==> src/rtl/opb_register_bank_ppc2simulink_if.sv <==
// -----------------------------------------------------------------------------
// opb_register_bank_ppc2simulink_if
//
// Purpose : Groups the OPB slave-side transfer signals used by the register
//           bank. Bit numbering follows the IBM/OPB convention: bit 0 is MSB.
//
// Signals :
//   OPB_ABus    [0:31]  byte address from the master
//   OPB_BE      [0:3]   byte enables, BE[0] qualifies DBus[0:7]
//   OPB_DBus    [0:31]  write data from the master
//   OPB_RNW             1 = read, 0 = write
//   OPB_select          transfer request
//   OPB_seqAddr         sequential burst hint
//   Sl_DBus     [0:31]  slave read data (wired-OR, zero when idle)
//   Sl_xferAck          slave transfer acknowledge
//   Sl_errAck           slave error acknowledge
//   Sl_retry            slave retry request
//   Sl_toutSup          slave timeout suppress
//
// Modports: master (bus side driving requests), slave (register bank).
// -----------------------------------------------------------------------------
interface opb_register_bank_ppc2simulink_if;
  logic [0:31] OPB_ABus;
  logic [0:3]  OPB_BE;
  logic [0:31] OPB_DBus;
  logic        OPB_RNW;
  logic        OPB_select;
  logic        OPB_seqAddr;
  logic [0:31] Sl_DBus;
  logic        Sl_xferAck;
  logic        Sl_errAck;
  logic        Sl_retry;
  logic        Sl_toutSup;

  modport master (
    output OPB_ABus, OPB_BE, OPB_DBus, OPB_RNW, OPB_select, OPB_seqAddr,
    input  Sl_DBus, Sl_xferAck, Sl_errAck, Sl_retry, Sl_toutSup
  );

  modport slave (
    input  OPB_ABus, OPB_BE, OPB_DBus, OPB_RNW, OPB_select, OPB_seqAddr,
    output Sl_DBus, Sl_xferAck, Sl_errAck, Sl_retry, Sl_toutSup
  );
endinterface

==> src/rtl/opb_register_bank_ppc2simulink.sv <==
// -----------------------------------------------------------------------------
// opb_register_bank_ppc2simulink
//
// Purpose : OPB slave exposing NUM_REGS software-writable 32-bit control
//           registers to fabric logic running on the bus clock. Supports
//           byte-enable writes, readback and a per-register change strobe.
//
// Ports   :
//   OPB_Clk          bus and user clock
//   OPB_Rst_n        synchronous, active-low reset
//   opb              OPB slave interface (see opb_register_bank_ppc2simulink_if)
//   user_data_out_o  register i on bits [32*i+31:32*i]
//   user_strobe_o    1-cycle pulse when register i output changes by a write
//
// Configuration macro: REGBANK_SHADOW_EN
//   Defined   : writes land in shadow registers; a write to byte offset
//               NUM_REGS*4 (the commit register) copies all shadows to the
//               outputs on one edge. Reads return shadow values; the commit
//               register reads 0.
//   Undefined : writes update the outputs directly; offset NUM_REGS*4 behaves
//               like any other unpopulated word in the decoded window.
//
// Timing  : a hit in cycle n is acknowledged in cycle n+1. Write data and
//           byte enables are sampled in cycle n, so outputs and strobes are
//           visible in cycle n+1, together with the acknowledge.
// -----------------------------------------------------------------------------
module opb_register_bank_ppc2simulink #(
  parameter logic [31:0] C_BASEADDR   = 32'h01003600,
  parameter logic [31:0] C_HIGHADDR   = 32'h010036FF,
  parameter int          C_OPB_AWIDTH = 32,
  parameter int          C_OPB_DWIDTH = 32,
  parameter int          NUM_REGS     = 8,
  parameter logic [31:0] RESET_VALUE  = 32'h0
) (
  input  logic                               OPB_Clk,
  input  logic                               OPB_Rst_n,
  opb_register_bank_ppc2simulink_if.slave    opb,
  output logic [NUM_REGS*32-1:0]             user_data_out_o,
  output logic [NUM_REGS-1:0]                user_strobe_o
);

  // ---------------------------------------------------------------------------
  // Transfer FSM: IDLE accepts a request, ACK drives the acknowledge, GAP
  // swallows one cycle so a select that is still high is not acked twice.
  // ---------------------------------------------------------------------------
  typedef enum logic [1:0] {
    S_IDLE = 2'd0,
    S_ACK  = 2'd1,
    S_GAP  = 2'd2
  } state_e;

  state_e state_q, state_d;

  // Register storage
  logic [31:0]          reg_q    [NUM_REGS];
  logic [31:0]          reg_d    [NUM_REGS];
`ifdef REGBANK_SHADOW_EN
  logic [31:0]          shadow_q [NUM_REGS];
  logic [31:0]          shadow_d [NUM_REGS];
`endif
  logic [NUM_REGS-1:0]  strobe_q, strobe_d;
  logic [31:0]          rd_q, rd_d;

  // ---------------------------------------------------------------------------
  // Address decode. The OPB buses are MSB-first; copying them into [N-1:0]
  // vectors keeps the numeric value, so arithmetic works directly.
  // ---------------------------------------------------------------------------
  logic [C_OPB_AWIDTH-1:0] addr;
  logic [C_OPB_DWIDTH-1:0] wdata;
  logic [31:0]             offset;
  logic [31:0]             word_idx;
  logic                    hit;
  logic                    accept;

  assign addr     = opb.OPB_ABus;
  assign wdata    = opb.OPB_DBus;
  assign offset   = addr - C_BASEADDR;
  assign word_idx = offset >> 2;
  assign hit      = opb.OPB_select && (addr >= C_BASEADDR) && (addr <= C_HIGHADDR);
  // A new transfer is only taken from IDLE; ACK and GAP ignore the bus.
  assign accept   = (state_q == S_IDLE) && hit;

  // Byte-lane merge: BE[k] selects the k-th byte counted from the MSB.
  function automatic logic [31:0] lane_merge(input logic [31:0] old_val,
                                             input logic [31:0] new_val,
                                             input logic [0:3]  be);
    logic [31:0] res;
    res = old_val;
    for (int k = 0; k < 4; k++) begin
      if (be[k]) res[31-8*k -: 8] = new_val[31-8*k -: 8];
    end
    return res;
  endfunction

  // ---------------------------------------------------------------------------
  // FSM next state
  // ---------------------------------------------------------------------------
  always_comb begin
    // NOTE: every variable gets a default before any branch, so no path
    // leaves it unassigned and no latch is inferred.
    state_d = state_q;
    unique case (state_q)
      S_IDLE:  if (hit) state_d = S_ACK;
      // Sequential bursts return straight to IDLE for back-to-back beats.
      S_ACK:   state_d = opb.OPB_seqAddr ? S_IDLE : S_GAP;
      S_GAP:   state_d = S_IDLE;
      default: state_d = S_IDLE;
    endcase
  end

  // ---------------------------------------------------------------------------
  // Register write / readback datapath
  // ---------------------------------------------------------------------------
  always_comb begin
    reg_d    = reg_q;
`ifdef REGBANK_SHADOW_EN
    shadow_d = shadow_q;
`endif
    strobe_d = '0;
    rd_d     = rd_q;

    if (accept) begin
      if (opb.OPB_RNW) begin
        // Unpopulated words (including the commit register) read as zero.
        rd_d = '0;
        for (int i = 0; i < NUM_REGS; i++) begin
          if (word_idx == 32'(i)) begin
`ifdef REGBANK_SHADOW_EN
            rd_d = shadow_q[i];
`else
            rd_d = reg_q[i];
`endif
          end
        end
      end else begin
        for (int i = 0; i < NUM_REGS; i++) begin
          if (word_idx == 32'(i)) begin
`ifdef REGBANK_SHADOW_EN
            shadow_d[i] = lane_merge(shadow_q[i], wdata, opb.OPB_BE);
`else
            reg_d[i]    = lane_merge(reg_q[i], wdata, opb.OPB_BE);
            // Strobe only on a real change, so BE=0 or rewriting the same
            // value is silent.
            strobe_d[i] = (reg_d[i] != reg_q[i]);
`endif
          end
        end
`ifdef REGBANK_SHADOW_EN
        // Commit register: data is ignored, every shadow moves on this edge.
        if (word_idx == 32'(NUM_REGS)) begin
          for (int i = 0; i < NUM_REGS; i++) begin
            reg_d[i]    = shadow_q[i];
            strobe_d[i] = (shadow_q[i] != reg_q[i]);
          end
        end
`endif
      end
    end
  end

  // ---------------------------------------------------------------------------
  // State registers
  // ---------------------------------------------------------------------------
  always_ff @(posedge OPB_Clk) begin
    // NOTE: sequential state uses non-blocking assignments only, so every
    // flop samples the pre-edge value of its inputs regardless of order.
    if (!OPB_Rst_n) begin
      state_q  <= S_IDLE;
      strobe_q <= '0;
      rd_q     <= '0;
      // NOTE: the register array is a handful of flops, not a RAM, so it is
      // reset explicitly to give software a known starting value.
      for (int i = 0; i < NUM_REGS; i++) begin
        reg_q[i]    <= RESET_VALUE;
`ifdef REGBANK_SHADOW_EN
        shadow_q[i] <= RESET_VALUE;
`endif
      end
    end else begin
      state_q  <= state_d;
      strobe_q <= strobe_d;
      rd_q     <= rd_d;
      reg_q    <= reg_d;
`ifdef REGBANK_SHADOW_EN
      shadow_q <= shadow_d;
`endif
    end
  end

  // ---------------------------------------------------------------------------
  // Outputs. Reset is sampled synchronously for state, but the bus-facing
  // acknowledge, data and strobes are also masked while reset is low so an
  // in-flight transfer is aborted without an ack.
  // ---------------------------------------------------------------------------
  logic ack_active;
  assign ack_active = (state_q == S_ACK) && OPB_Rst_n;

  assign opb.Sl_xferAck = ack_active;
  assign opb.Sl_DBus    = ack_active ? rd_q : 32'h0;
  assign opb.Sl_errAck  = 1'b0;
  assign opb.Sl_retry   = 1'b0;
  assign opb.Sl_toutSup = 1'b0;

  assign user_strobe_o  = strobe_q & {NUM_REGS{OPB_Rst_n}};

  for (genvar g = 0; g < NUM_REGS; g++) begin : g_out
    assign user_data_out_o[32*g +: 32] = reg_q[g];
  end

endmodule

==> src/flat_wrapper.sv <==
// flat-port wrapper written by rule: the top's interface ports become plain ports
module opb_register_bank_ppc2simulink_flat 
#(
  parameter logic [31:0] C_BASEADDR   = 32'h01003600,
  parameter logic [31:0] C_HIGHADDR   = 32'h010036FF,
  parameter int          C_OPB_AWIDTH = 32,
  parameter int          C_OPB_DWIDTH = 32,
  parameter int          NUM_REGS     = 8,
  parameter logic [31:0] RESET_VALUE  = 32'h0
)
  (OPB_Clk, OPB_Rst_n, user_data_out_o, user_strobe_o, opb_OPB_ABus, opb_OPB_BE, opb_OPB_DBus, opb_OPB_RNW, opb_OPB_select, opb_OPB_seqAddr, opb_Sl_DBus, opb_Sl_xferAck, opb_Sl_errAck, opb_Sl_retry, opb_Sl_toutSup);
  opb_register_bank_ppc2simulink_if opb_i ();
  input  logic OPB_Clk;
  input  logic OPB_Rst_n;
  output logic [NUM_REGS*32-1:0] user_data_out_o;
  output logic [NUM_REGS-1:0] user_strobe_o;
  input wire logic [$bits(opb_i.OPB_ABus)-1:0] opb_OPB_ABus;
  input wire logic [$bits(opb_i.OPB_BE)-1:0] opb_OPB_BE;
  input wire logic [$bits(opb_i.OPB_DBus)-1:0] opb_OPB_DBus;
  input wire logic [$bits(opb_i.OPB_RNW)-1:0] opb_OPB_RNW;
  input wire logic [$bits(opb_i.OPB_select)-1:0] opb_OPB_select;
  input wire logic [$bits(opb_i.OPB_seqAddr)-1:0] opb_OPB_seqAddr;
  output wire logic [$bits(opb_i.Sl_DBus)-1:0] opb_Sl_DBus;
  output wire logic [$bits(opb_i.Sl_xferAck)-1:0] opb_Sl_xferAck;
  output wire logic [$bits(opb_i.Sl_errAck)-1:0] opb_Sl_errAck;
  output wire logic [$bits(opb_i.Sl_retry)-1:0] opb_Sl_retry;
  output wire logic [$bits(opb_i.Sl_toutSup)-1:0] opb_Sl_toutSup;
  assign opb_i.OPB_ABus = opb_OPB_ABus;
  assign opb_i.OPB_BE = opb_OPB_BE;
  assign opb_i.OPB_DBus = opb_OPB_DBus;
  assign opb_i.OPB_RNW = opb_OPB_RNW;
  assign opb_i.OPB_select = opb_OPB_select;
  assign opb_i.OPB_seqAddr = opb_OPB_seqAddr;
  assign opb_Sl_DBus = opb_i.Sl_DBus;
  assign opb_Sl_xferAck = opb_i.Sl_xferAck;
  assign opb_Sl_errAck = opb_i.Sl_errAck;
  assign opb_Sl_retry = opb_i.Sl_retry;
  assign opb_Sl_toutSup = opb_i.Sl_toutSup;
  opb_register_bank_ppc2simulink #(.C_BASEADDR(C_BASEADDR), .C_HIGHADDR(C_HIGHADDR), .C_OPB_AWIDTH(C_OPB_AWIDTH), .C_OPB_DWIDTH(C_OPB_DWIDTH), .NUM_REGS(NUM_REGS), .RESET_VALUE(RESET_VALUE)) u_core (.OPB_Clk(OPB_Clk), .OPB_Rst_n(OPB_Rst_n), .opb(opb_i), .user_data_out_o(user_data_out_o), .user_strobe_o(user_strobe_o));
endmodule
==> config.mk <==
export PLATFORM = ihp-sg13g2
export DESIGN_NAME = opb_register_bank_ppc2simulink_flat
export DESIGN_NICKNAME = d
export VERILOG_FILES = /design/src/rtl/opb_register_bank_ppc2simulink_if.sv /design/src/rtl/opb_register_bank_ppc2simulink.sv /design/src/flat_wrapper.sv
export SDC_FILE = /design/constraint.sdc
export NUM_CORES = 1
export LEC_CHECK = 0
export ABC_CLOCK_PERIOD_IN_PS = 1900
export BUFFER_PORTS_ARGS = -buffer_cell sg13g2_buf_4
export CAP_MARGIN = 15
export CORE_AREA = 18 18 279 282
export DETAILED_ROUTE_END_ITERATION = 10
export DIE_AREA = 0 0 297 300
export GPL_TIMING_DRIVEN = 0
export PLACE_DENSITY = 0.75
export SLEW_MARGIN = 20
export SYNTH_ARGS = -nofsm -noshare
export SYNTH_HDL_FRONTEND = slang
export SYNTH_SLANG_ARGS = --single-unit
==> constraint.sdc <==
create_clock -name OPB_Clk -period 1.9 [get_ports OPB_Clk]
set_input_delay 0.57 -clock OPB_Clk [delete_from_list [all_inputs] [get_ports OPB_Clk]]
set_output_delay 0.57 -clock OPB_Clk [all_outputs]
set_load 0.1 [all_outputs]
# --- Yosys cells after proc, flatten, opt, wreduce, memory -nomap -nowiden ---
# Cells that the tools add are included.
totals:
  ff_bits: 298
  in_bits: 73
  out_inout_bits: 300
  wordCells: 213
classes:
  addsub: 1
  magnitude_cmp: 2
  eq_ne: 17
  n_mux: 140
  bitwise: 12
  reduce_logical: 23
ops:
  columns: ["cell", "n"]
  rows:
  - ["8-bit two-way mux", 128]
  - ["32-bit two-way mux", 9]
  - ["32-bit != test", 8]
  - ["30-bit by 3-bit equality test with 1-bit output, second input constant", 4]
  - ["30-bit by 2-bit equality test with 1-bit output, second input constant", 2]
  - ["32-bit by 25-bit >= comparator with 1-bit output, second input constant", 1]
  - ["32-bit by 25-bit <= comparator with 1-bit output, second input constant", 1]
  - ["32-bit zero test", 1]
  - ["4-bit OR reduction", 8]
  - ["32-bit by 25-bit subtractor with 32-bit output, second input constant", 1]
  - ["30-bit by 1-bit equality test with 1-bit output, second input constant", 1]
  - ["3-bit AND reduction", 8]
  - ["1-bit inverter", 11]
  - ["8-bit bitwise AND", 1]
  - ["1-bit logical AND", 4]
  - ["2-bit two-way mux", 2]
  - ["2-bit case mux with 2 select lines", 1]
  - ["2-bit by 1-bit equality test with 1-bit output, second input constant", 1]
  - ["2-bit zero test", 1]
  - ["2-bit by 1-bit != test with 1-bit output, second input constant", 1]
  - ["2-bit AND reduction", 1]

# --- Depth between registers and ports, before layout ---
depth:
  ltp_word: 10
  mapped_depth: 11
  mapped_depth_nobuf: 6

# --- Worst setup path after synthesis ---
# No wires, ideal clock.
synth_timing:
  path_type: "input port to output port"
  start: "input OPB_Rst_n"
  end: "output opb_Sl_DBus[22]"
  arrival_time_ns: 1.744
  required_ns: 1.330
  setup_slack_ns: -0.414
  cell_stages: 6
  n_path_buf: 3
  path_cell_list: "buf_1 > nand2_1 > nor2_1 > buf_1 > buf_1 > and2_1"
synth_via:
  elab_chain_len: 2
synth_rtl:
  columns: ["item", "line_no", "text"]
  rows:
  - ["from (decl)", "flat_wrapper.sv:14", "input logic OPB_Rst_n;"]
  - ["1-bit logical AND", "opb_register_bank_ppc2simulink.sv:196", "assign ack_active = (state_q == S_ACK) && OPB_Rst_n;"]
  - ["via opb_Sl_xferAck", "flat_wrapper.sv:24", "output wire logic [$bits(opb_i.Sl_xferAck)-1:0] opb_Sl_xferAck;"]
  - ["32-bit two-way mux", "opb_register_bank_ppc2simulink.sv:199", "assign opb.Sl_DBus = ack_active ? rd_q : 32'h0;"]
  - ["to (decl)", "flat_wrapper.sv:23", "output wire logic [$bits(opb_i.Sl_DBus)-1:0] opb_Sl_DBus;"]
# The timed path passes the listed nets, and every way through them passes these cells.

# --- Worst setup path after layout ---
layout_timing:
  start: "input opb_OPB_ABus[15]"
  end: "register u_core.reg_q, in the netlist u_core.user_data_out_o[125]"
layout_via:
  elab_chain_len: 5
  word_cells_on_any_way: 8
  classes_between: "1 x add/sub; 2 x order compare; 1 x eq/ne; 4 x reduce/logical"
layout_rtl:
  columns: ["item", "line_no", "text"]
  rows:
  - ["from (decl)", "flat_wrapper.sv:17", "input wire logic [$bits(opb_i.OPB_ABus)-1:0] opb_OPB_ABus;"]
  - ["branches (longest 4 deep; another with 32-bit by 25-bit subtractor with 32-bit output)", null, null]
  - ["3-bit AND reduction (no source line) (*)", null, null]
  - ["to (signal assigned)", "opb_register_bank_ppc2simulink.sv:183", "reg_q <= reg_d;"]
  - ["to (decl)", "opb_register_bank_ppc2simulink.sv:55", "logic [31:0] reg_q [NUM_REGS];"]
# Every way passes the cells marked *.
# A chain may end at the register's enable or synchronous reset.

==> flow_summary.ini <==
[setup_path]
r2r_cells = 12
end_kind = flip-flop
critPathMaxStageDelay_ns = 0.22
worstPathArrival_ns = 2.36
cp_slowest_cell = nand4_1
critPathTopFamily = buffers and inverters
cp-startpoint = opb_OPB_ABus[15]
worstReg2RegStart = u_core.state_q[1]
crit_chain = buf_16 -> nor4_2 -> buf_2 -> buf_2 -> o21ai_1 -> xnor2_1 -> buf_8 -> buf_8 -> buf_1 -> nand4_1 -> buf_2 -> buf_8 -> buf_16 -> mux2_1 -> and2_1
crit_fanout = 8
cp.required_ns = 2.10
critPathKind = primary input to flip-flop
cp.depth = 15
startpoint_type = primary input
crit_buf_inv = 9

[status]
violations = setup timing
outcome = complete, but fails checks

[grt]
grt_max_degree = 9
grt.overflow.total = 0
grt_pass1_vias = 20400
grt_usage_pct = 19.6
grt_pass1_wl_microns = 188000
antenna_found_initial = 0

[clocking]
htreeDepth = 3
clock_latency_ns = 0.33
cts_tree = done
clock_sinks = 298
cts_root_buffer = buf_8
cts.path.max_buffers = 3
cts_inserted_buffers = 47
clk_pin_slew_ns = 0.03

[synth]
synth_warnings = 1
synth_seq_cells = 298
ys_types = 41
synth.top_cell.area_share_pct = 41.8
ys_seq_area_share_pct = 41.8
synthTopCellsByArea = dfrbpq_1, mux2_1, xnor2_1
synthFlopType = dfrbpq_1
synth_area_sq_um = 35000
synth.most_common_cell = dfrbpq_1
synth_common_cells = dfrbpq_1, nand2_1, a21oi_1, mux2_1, and2_1
netlist_instances = 2164
syn_avg_cell_area_sq_um = 16.2
yosysTopAreaCell = dfrbpq_1

[cells_and_area]
n_antenna_cell = 0
fin_area_sq_um = 49800
area_growth_pct = 42.6
fillers = 2922
layout.cells.non_filler = 3133
drive_above_1_share_pct = 26.1
fin_nets = 3205

[power]
power_frac_clock_pct = 36.0
p_seq_share_pct = 56.0
swShare_pct = 18.5
power.density_cell_area_nw_per_um2 = 304
power_leakage_nw = 1590
p_comb_share_pct = 8.0
vdd_ir_drop_max_v = 0.0127
p_sw_w = 0.00280
p_int_w = 0.0124

[routing]
drt_wl_total_microns = 139000
drtIter0Drc = 2800
vias_per_cell = 6.90
ant_nets = 0
drc = 0
first_pass_iters = 5
post_drt_wl_per_cell_microns = 44.5
num_vias = 21600

[timing]
max_slew_margin_pct = 79.1
setup_viol = 264
layout_min_cycle_time_ns = 2.16
fin_hold_ws_ns = 0.297
worstMarginPinSlew_ns = 0.525
rsz0062_at_grt = yes
setup_slack_ns = -0.255
max_freq_ghz = 0.464
skew_ns = 0.0162
drv_fanout = 0
final_hold_viol_count = 0
drv_slew = 0
fin_crit_sh_pct = 113

[floorplanning]
start_util_pct = 51.4
dieArea_sq_um = 89100
die_x_microns = 297
nWellTaps = 0
die_h_microns = 300
rows = 69
ios = 373
core_area_sq_um = 68000

[placement]
placement.io_buffers = 327
placed_cell_area_sq_um = 43100
place_hpwl_microns = 109000
dp.cells = 2960
place_congestion = 0.623

[worst_hold_path]
hold_depth = 2
min-delay-start = u_core.rd_q[21]
holdCritPathClass = flip-flop to flip-flop

[job]
drv_cap = 0
-- cells in the final DEF, fill, tap and decap left out, types with 62 or more instances in the layout --
master    instances
buf_4           346
dfrbpq_1        298
tiehi           298
buf_1           260
nand2_1         173
mux2_1          167
xnor2_1         147
and2_1          131
buf_8           129
or2_1           122
a21oi_1         117
a22oi_1          93
buf_2            88
buf_16           83
a21oi_2          80
nand4_1          70
o21ai_1          70
xor2_1           62
-- stage by stage --
stage | TNS, ns | utilization (%) | worst slack [ns] | total power [W]
4_1_cts | -13.38 | 71.2 | -0.175 | 0.0150
2_1_floorplan | -1.62 | - | -0.0721 | 0.00914
6_report | -28.91 | 73.3 | -0.255 | 0.0152
5_1_grt | -42.31 | 73.3 | -0.269 | 0.0153
3_5_place_dp | -261.49 | 63.5 | -1.81 | 0.00959
3_3_place_gp | -117.10 | 61.6 | -0.632 | 0.00947
-- metal layers --
layer	GRT usage [%]	vias up	wire, microns
Metal1	-	9320	-
Metal2	42.1	9964	55400
Metal3	30.4	2028	59300
Metal4	6.34	321	20500
Metal5	1.44	-	4350
-- power by group through the flow --
stage	sequential, W	clock [W]	combinational [W]
after floorplan	0.00857	0	0.000576
after global placement	0.00857	0	0.000904
after detailed placement	0.00857	0	0.00102
after CTS	0.00850	0.00538	0.00111
after global routing	0.00849	0.00561	0.00124
final	0.00850	0.00547	0.00121
-- cell families after synthesis --
kind of cell	synth area share [%]
simple gates	20.4
compound gates	11.4
flops	41.8
buf+inv	7.96
xor+xnor	8.68
mux	9.82
other cells	0.0415
-- sequential cells by signal, summed over array words and instances, names as in the netlist --
register / count
u_core.user_data_out_o: 256
u_core.rd_q: 32
u_core.strobe_q: 8
u_core.state_q: 2
-- repair_timing --
item / 4_1_cts / 5_1_grt
hold buffers: 0 / 0
setup endpoints to repair: 328 / 310
setup buffers: 104 / 44
pin swaps: 91 / 93
gates resized for setup: 379 / 192
-- cell type report --
class                   count  area, sq um  share of cell area, %
plain buffers             225         2800                   5.62
clock buffers              50         2070                   4.16
inverters                  57          321                  0.644
multi-input cells        1571        18200                   36.6
flip-flops and latches    298        14600                   29.3
tie cells                 301         2180                   4.38
repair buffers            631         9640                   19.3
-- worst min-delay path, cell delays in order (launching register included) --
cell and delay [ns]:
dfrbpq_1 0.17, nand2_1 0.03, a21oi_1 0.05
-- path summary, 6_finish.rpt --
check / slack, ns / to
worst max-delay path: -0.26 / u_core.user_data_out_o[125]
worst min-delay path: 0.30 / u_core.rd_q[21]
worst max register to register: -0.08 / u_core.user_data_out_o[46]
worst min register to register: 0.30 / u_core.rd_q[21]
Power figures use the tool's default switching activity.
